### src/rtl/control_sequencer.sv
// control_sequencer: hardwired Moore control unit stepping fetch (T0-T2) and per-opcode execute (T3-T7).
// Define MULDIV_EN to decode mul (15) and div (16); without it they trap to FAULT.
module control_sequencer (
    input  logic        Clock,
    input  logic        Reset,
    input  logic [31:0] IR,
    input  logic        MemReady,
    output logic        PCout,
    output logic        Zlowout,
    output logic        ZHighout,
    output logic        MDRout,
    output logic        BAout,
    output logic        Cout,
    output logic        Rout,
    output logic        MARin,
    output logic        PCin,
    output logic        MDRin,
    output logic        IRin,
    output logic        Yin,
    output logic        ZLowIn,
    output logic        ZHighIn,
    output logic        HIin,
    output logic        LOin,
    output logic        Rin,
    output logic        Gra,
    output logic        Grb,
    output logic        Grc,
    output logic        IncPC,
    output logic        Read,
    output logic        Write,
    output logic [4:0]  ALUop,
    output logic        Clear,
    output logic        Run,
    output logic        Fault
);
    localparam logic [4:0] ADD_OP  = 5'b00011;
    localparam logic [4:0] NOP_OP  = 5'b11010;
    localparam logic [4:0] HALT_OP = 5'b11011;

    typedef enum logic [3:0] {RST, T0, T1, T2, T3, T4, T5, T6, T7, HALT, FAULT} state_t;
    state_t state;

    logic [4:0] op, imm_op;
    logic is_ld, is_ldi, is_st, is_ea, is_alu, is_imm, is_un, is_md, two_op, legal;
    logic t0, t1, t2, t3, t4, t5, t6, t7;
    logic unused_fields;

    // Register-field selection is done in the datapath from Gra/Grb/Grc.
    assign unused_fields = ^IR[26:0];

    assign op     = IR[31:27];
    assign is_ld  = op == 5'd0;
    assign is_ldi = op == 5'd1;
    assign is_st  = op == 5'd2;
    assign is_ea  = is_ld | is_ldi | is_st;
    assign is_alu = op >= 5'd3 && op <= 5'd11;
    assign is_imm = op >= 5'd12 && op <= 5'd14;
    assign is_un  = op == 5'd17 || op == 5'd18;
`ifdef MULDIV_EN
    assign is_md  = op == 5'd15 || op == 5'd16;
`else
    assign is_md  = 1'b0;
`endif
    assign two_op = is_alu | is_imm | is_ea | is_md;
    assign legal  = two_op | is_un;
    assign imm_op = op == 5'd12 ? ADD_OP : op == 5'd13 ? 5'd5 : 5'd6;

    always_ff @(posedge Clock) begin
        if (Reset)
            state <= RST;
        else
            case (state)
                RST:     state <= T0;
                T0:      state <= T1;
                T1:      state <= MemReady ? T2 : T1;
                T2:      state <= op == NOP_OP ? T0 : T3;
                T3:      state <= op == HALT_OP ? HALT : legal ? T4 : FAULT;
                T4:      state <= is_un ? T0 : T5;
                T5:      state <= (is_ld | is_st | is_md) ? T6 : T0;
                T6:      state <= is_md ? T0 : (is_st | MemReady) ? T7 : T6;
                T7:      state <= (is_st & ~MemReady) ? T7 : T0;
                HALT:    state <= HALT;
                FAULT:   state <= FAULT;
                default: state <= RST;
            endcase
    end

    assign t0 = state == T0;
    assign t1 = state == T1;
    assign t2 = state == T2;
    assign t3 = state == T3;
    assign t4 = state == T4;
    assign t5 = state == T5;
    assign t6 = state == T6;
    assign t7 = state == T7;

    assign PCout    = t0;
    assign Zlowout  = t1 | (t4 & is_un) | (t5 & two_op);
    assign ZHighout = t6 & is_md;
    assign MDRout   = t2 | (t7 & is_ld);
    assign BAout    = t3 & is_ea;
    assign Cout     = t4 & (is_imm | is_ea);
    assign Rout     = (t3 & (is_alu | is_imm | is_un | is_md)) | (t4 & (is_alu | is_md)) | (t6 & is_st);
    assign MARin    = t0 | (t5 & (is_ld | is_st));
    assign PCin     = t1;
    assign MDRin    = t1 | (t6 & (is_ld | is_st));
    assign IRin     = t2;
    assign Yin      = t3 & two_op;
    assign ZLowIn   = t0 | (t3 & is_un) | (t4 & two_op);
    assign ZHighIn  = t4 & is_md;
    assign HIin     = t6 & is_md;
    assign LOin     = t5 & is_md;
    assign Rin      = (t4 & is_un) | (t5 & (is_alu | is_imm | is_ldi)) | (t7 & is_ld);
    assign Gra      = (t3 & is_md) | (t4 & is_un) | (t5 & (is_alu | is_imm | is_ldi)) | (t6 & is_st) | (t7 & is_ld);
    assign Grb      = (t3 & (is_alu | is_imm | is_un | is_ea)) | (t4 & is_md);
    assign Grc      = t4 & is_alu;
    assign IncPC    = t0;
    assign Read     = t1 | (t6 & is_ld);
    assign Write    = t7 & is_st;
    assign ALUop    = t0 ? ADD_OP
                    : ((t3 & is_un) | (t4 & (is_alu | is_md))) ? op
                    : (t4 & is_imm) ? imm_op
                    : (t4 & is_ea) ? ADD_OP
                    : 5'd0;
    assign Clear    = state == RST;
    assign Run      = state inside {T0, T1, T2, T3, T4, T5, T6, T7};
    assign Fault    = state == FAULT;
endmodule

### config.mk
export PLATFORM = asap7
export DESIGN_NAME = control_sequencer
export DESIGN_NICKNAME = d
export VERILOG_FILES = /design/src/rtl/control_sequencer.sv
export SDC_FILE = /design/constraint.sdc
export NUM_CORES = 1
export LEC_CHECK = 0
export BUFFER_PORTS_ARGS = -buffer_cell BUFx4_ASAP7_75t_R
export CAP_MARGIN = 20
export CELL_PAD_IN_SITES_DETAIL_PLACEMENT = 0
export CELL_PAD_IN_SITES_GLOBAL_PLACEMENT = 1
export CORE_MARGIN = 2
export CORE_UTILIZATION = 33
export CORNER = BC
export DETAILED_ROUTE_END_ITERATION = 10
export GPL_TIMING_DRIVEN = 0
export MAX_ROUTING_LAYER = M5
export PLACE_DENSITY_LB_ADDON = 0.1
export SYNTH_ARGS = -nofsm -noshare
export SYNTH_HDL_FRONTEND = slang
export SYNTH_SLANG_ARGS = --single-unit
export TNS_END_PERCENT = 50
### constraint.sdc
# times in ps, capacitances in fF
create_clock -name Clock -period 542 [get_ports Clock]
set_input_delay 108.4 -clock Clock [delete_from_list [all_inputs] [get_ports Clock]]
set_output_delay 108.4 -clock Clock [all_outputs]
set_load 3 [all_outputs]
==> flow_summary_export.csv <==
group,metric,value,unit
status,status,"completed",
power,peakVddDrop,1.723,mV
sta,rsz0062_at_grt,"false",
global_route,grt_pass1_wl,599,um
global_route,grt_max_degree,11,
worst_hold_path,min_from,"state[1]",
clocking,clk_pin_slew,7,ps
routing,drt_wl_total,365,um
routing,viasPerCell,6.014,
worst_setup_path,critPathKind,"primary input to output pin",
placement,gp_congestion,0.5367,
sta,hold_viol,0,
routing,route.detailed.drc,0,
finish,nets,201,
synthesis,synth-seq-cells,4,
worst_setup_path,reg2reg_depth,5,
routing,drtIter0Drc,96,
clocking,cts_tree,"done",
routing,routed-via-count,1251,
synthesis,synth_top_area_cell,"DFFHQNx1",
synthesis,synth_top_area_share,0.08919,
synthesis,synth.most_common_cell,"INVx1",
worst_setup_path,cpLargestDelayFamily,"simple AND/OR/NAND/NOR gates",
clocking,clk-insertion-delay-late,25,ps
worst_setup_path,r2r_setup_slack,368,ps
synthesis,synth_compound_area_frac,0.2720,
clocking,htree_levels,1,
worst_setup_path,critPathBufInv,2,
synthesis,ys_warn_count,1,
clocking,ctsHoldBuffers,0,
worst_setup_path,rr_startpoint,"state[0]",
routing,avgRoutedWirePerCell,1.755,um
clocking,numCtsBuffers,3,
synthesis,synth_xor_area_frac,0.02564,
routing,wl_m4,48,um
routing,first_pass_iters,4,
floorplan,ioPinCount,66,
floorplan,initial_core_util,0.3545,
worst_setup_path,crit_path_end_kind,"output pin",
finish,final_layout_size_suffix_gt1_frac,0.4817,
worst_hold_path,min_to,"state[3]",
worst_setup_path,crit_path_start_kind,"primary input",
placement,dp.cells,205,
worst_setup_path,cp.arrival,245,ps
synthesis,synth.avg_cell_area,0.1014,um^2
synthesis,yosysSeqAreaShare,0.08919,
power,leakage,0.01309,uW
sta,drv_slew,0,
clocking,clockBufferDepth,2,
placement,pre_cts_slack,190.0,ps
sta,tns,0,ps
global_route,grt_usage,0.05564,
sta,fin_crit_sh,0.6521,
clocking,ctsResizeCount,0,
worst_setup_path,crit_path_max_fanout,9,
sta,setup_violations,0,
sta,fin_skew,0.7733,ps
finish,top_register,"state",
power,p_seq_frac,0.123,
clocking,cts.sinks,4,
floorplan,die_w,10.30,um
global_route,first_global_vias,1177,
sta,holdWs,70.37,ps
synthesis,synth_comb_area_leader,"simple AND/OR/NAND/NOR gates",
synthesis,yosys.area_share.simple,0.4091,
power,p_int,100.6,uW
power,power.density,9868,mW/mm^2
worst_setup_path,timing.rr.end,"state[0]",
floorplan,die_h,10.30,um
routing,wl_m3,152,um
worst_setup_path,cp_slowest_stage_delay,28,ps
placement,portBuffers,29,
sta,worst_slack,188.6,ps
clocking,ctsRootBufferMaster,"BUFx2",
power,power_frac_clock,0.067,
synthesis,yosys-top-cells-area,"DFFHQNx1 8.9%, AND2x2 7.4%, AND4x1 7.0%",
routing,m2_length,141,um
global_route,grt.overflow.total,0,
routing,top_layer,"M5",
finish,largest_reg_flops,4,
synthesis,syn_area,13.08,um^2
power,swShare,0.4232,
synthesis,syn_inst,129,
finish,antenna_cells,0,
sta,tightest_slew,42.21,ps
clocking,postCtsSetupRepairBufs,0,
routing,ant_nets,0,
sta,clock.fmax,2829,MHz
power,switchingPower,73.79,uW
synthesis,synth-async-reset-ratio,0,
synthesis,synthAdderAreaFrac,0,
sta,relSlewSlack,0.8681,
finish,final_cells,208,
placement,dpl.hpwl,301.3,um
worst_setup_path,critPathRequiredTime,434,ps
power,pwr-share-comb,0.810,
floorplan,num_rows,22,
finish,largestRegisters,"state x4",
floorplan,coreArea,36.89,um^2
floorplan,die-area,106.0,um^2
worst_hold_path,hp-class,"register to register",
synthesis,synth_cell_types,34,
synthesis,synthTopCellsByCount,"18 x INVx1, 11 x AND2x2, 9 x AND4x1, 9 x OA21x2",
worst_hold_path,hold_depth,3,
finish,areaGrowthSynthToFinish,35.12,%
synthesis,synth_flop_cell,"DFFHQNx1",
worst_setup_path,cp_slowest_cell,"AND3x4",
sta,layout_min_cycle_time,353.4,ps
worst_setup_path,cp_cell_sequence,"BUFx4f -> NOR2x1 -> AND3x4 -> AO32x1 -> AO21x2 -> OR2x2 -> BUFx4",
run,drv_cap,0,
[power by group through the flow]
stage / clock, uW / combinational [uW] / sequential, uW
detailed placement: 0 / 142 / 21.7
global route: 12.9 / 147 / 21.7
finish: 11.8 / 141 / 21.4
CTS: 12.0 / 143 / 21.4
floorplan: 0 / 99.0 / 21.2
global placement: 0 / 143 / 21.7
[layout by cell type (no fill, tap or decap), types with 2 or more instances in the layout]
master    synthesis  layout
AO221x1           3       3
AOI21x1           2       2
NOR2x1            6       6
AO22x1            2       2
BUFx3             2       2
INVx1            18      18
BUFx6f            4       4
AND2x2           11      11
OR2x2             4       4
BUFx4             0      29
AND3x1            3       3
DFFHQNx1          4       4
AND4x1            9       9
OAI21x1           3       3
BUFx8             3       3
OR4x1             5       5
OR3x1             5       5
BUFx2             6       9
AO21x1            7       7
OA21x2            9       9
NAND2x1           7       7
TIELOx1           1       4
AO32x1            3       3
[tightest hold or removal path, stage by stage, from the launching register on]
cell      delay (ps)
DFFHQNx1          38
INVx1             19
AOI21x1            8
OA21x2            16
[layout make-up]
| class | count | area [um^2] |
|---|---|---|
| buffer | 16 | 1.837 |
| clock buffer | 3 | 0.2187 |
| fill | 211 | 19.22 |
| inverter | 18 | 0.7873 |
| multi-input combinational | 90 | 9.244 |
| sequential | 4 | 1.166 |
| tap | 44 | 1.283 |
| tie | 4 | 0.1750 |
| timing repair buffer | 29 | 2.960 |
[stage by stage]
step           area, um^2    util  power (uW)
2_1_floorplan       13.21       -       120.2
3_3_place_gp        17.45  0.4731       164.4
3_5_place_dp        17.45  0.4731       164.0
4_1_cts             17.67  0.4791       176.1
5_1_grt             17.67  0.4791       182.0
6_report            17.67  0.4791       174.4
[kinds of logic after synthesis]
kind of cell	Yosys count
other	1
AOI/OAI and AO/OA	32
xor gates and xnor gates	2
and+or+nand+nor	56
buffers and inverters	34
DFF	4
[how the worst max path moves through the flow]
stage                     startpoint  endpoint  slack [ps]  cells after the start
after CTS                     IR[30]       Gra         190                      7
after global placement        IR[28]       Gra         190                      7
after global routing          IR[30]       Gra         186                      7
final                         IR[30]       Gra         189                      7
after floorplan               IR[27]       Gra         206                      6
after detailed placement      IR[30]       Gra         190                      7
[per-layer routing]
metal  track usage  vias to the layer above
M4         0.02303                       22
M5         0.01870                        0
M2         0.09771                      613
M3         0.07100                      104
M1               -                      512
M7               -                        -
M6               -                        0
Power figures use the tool's default switching activity.
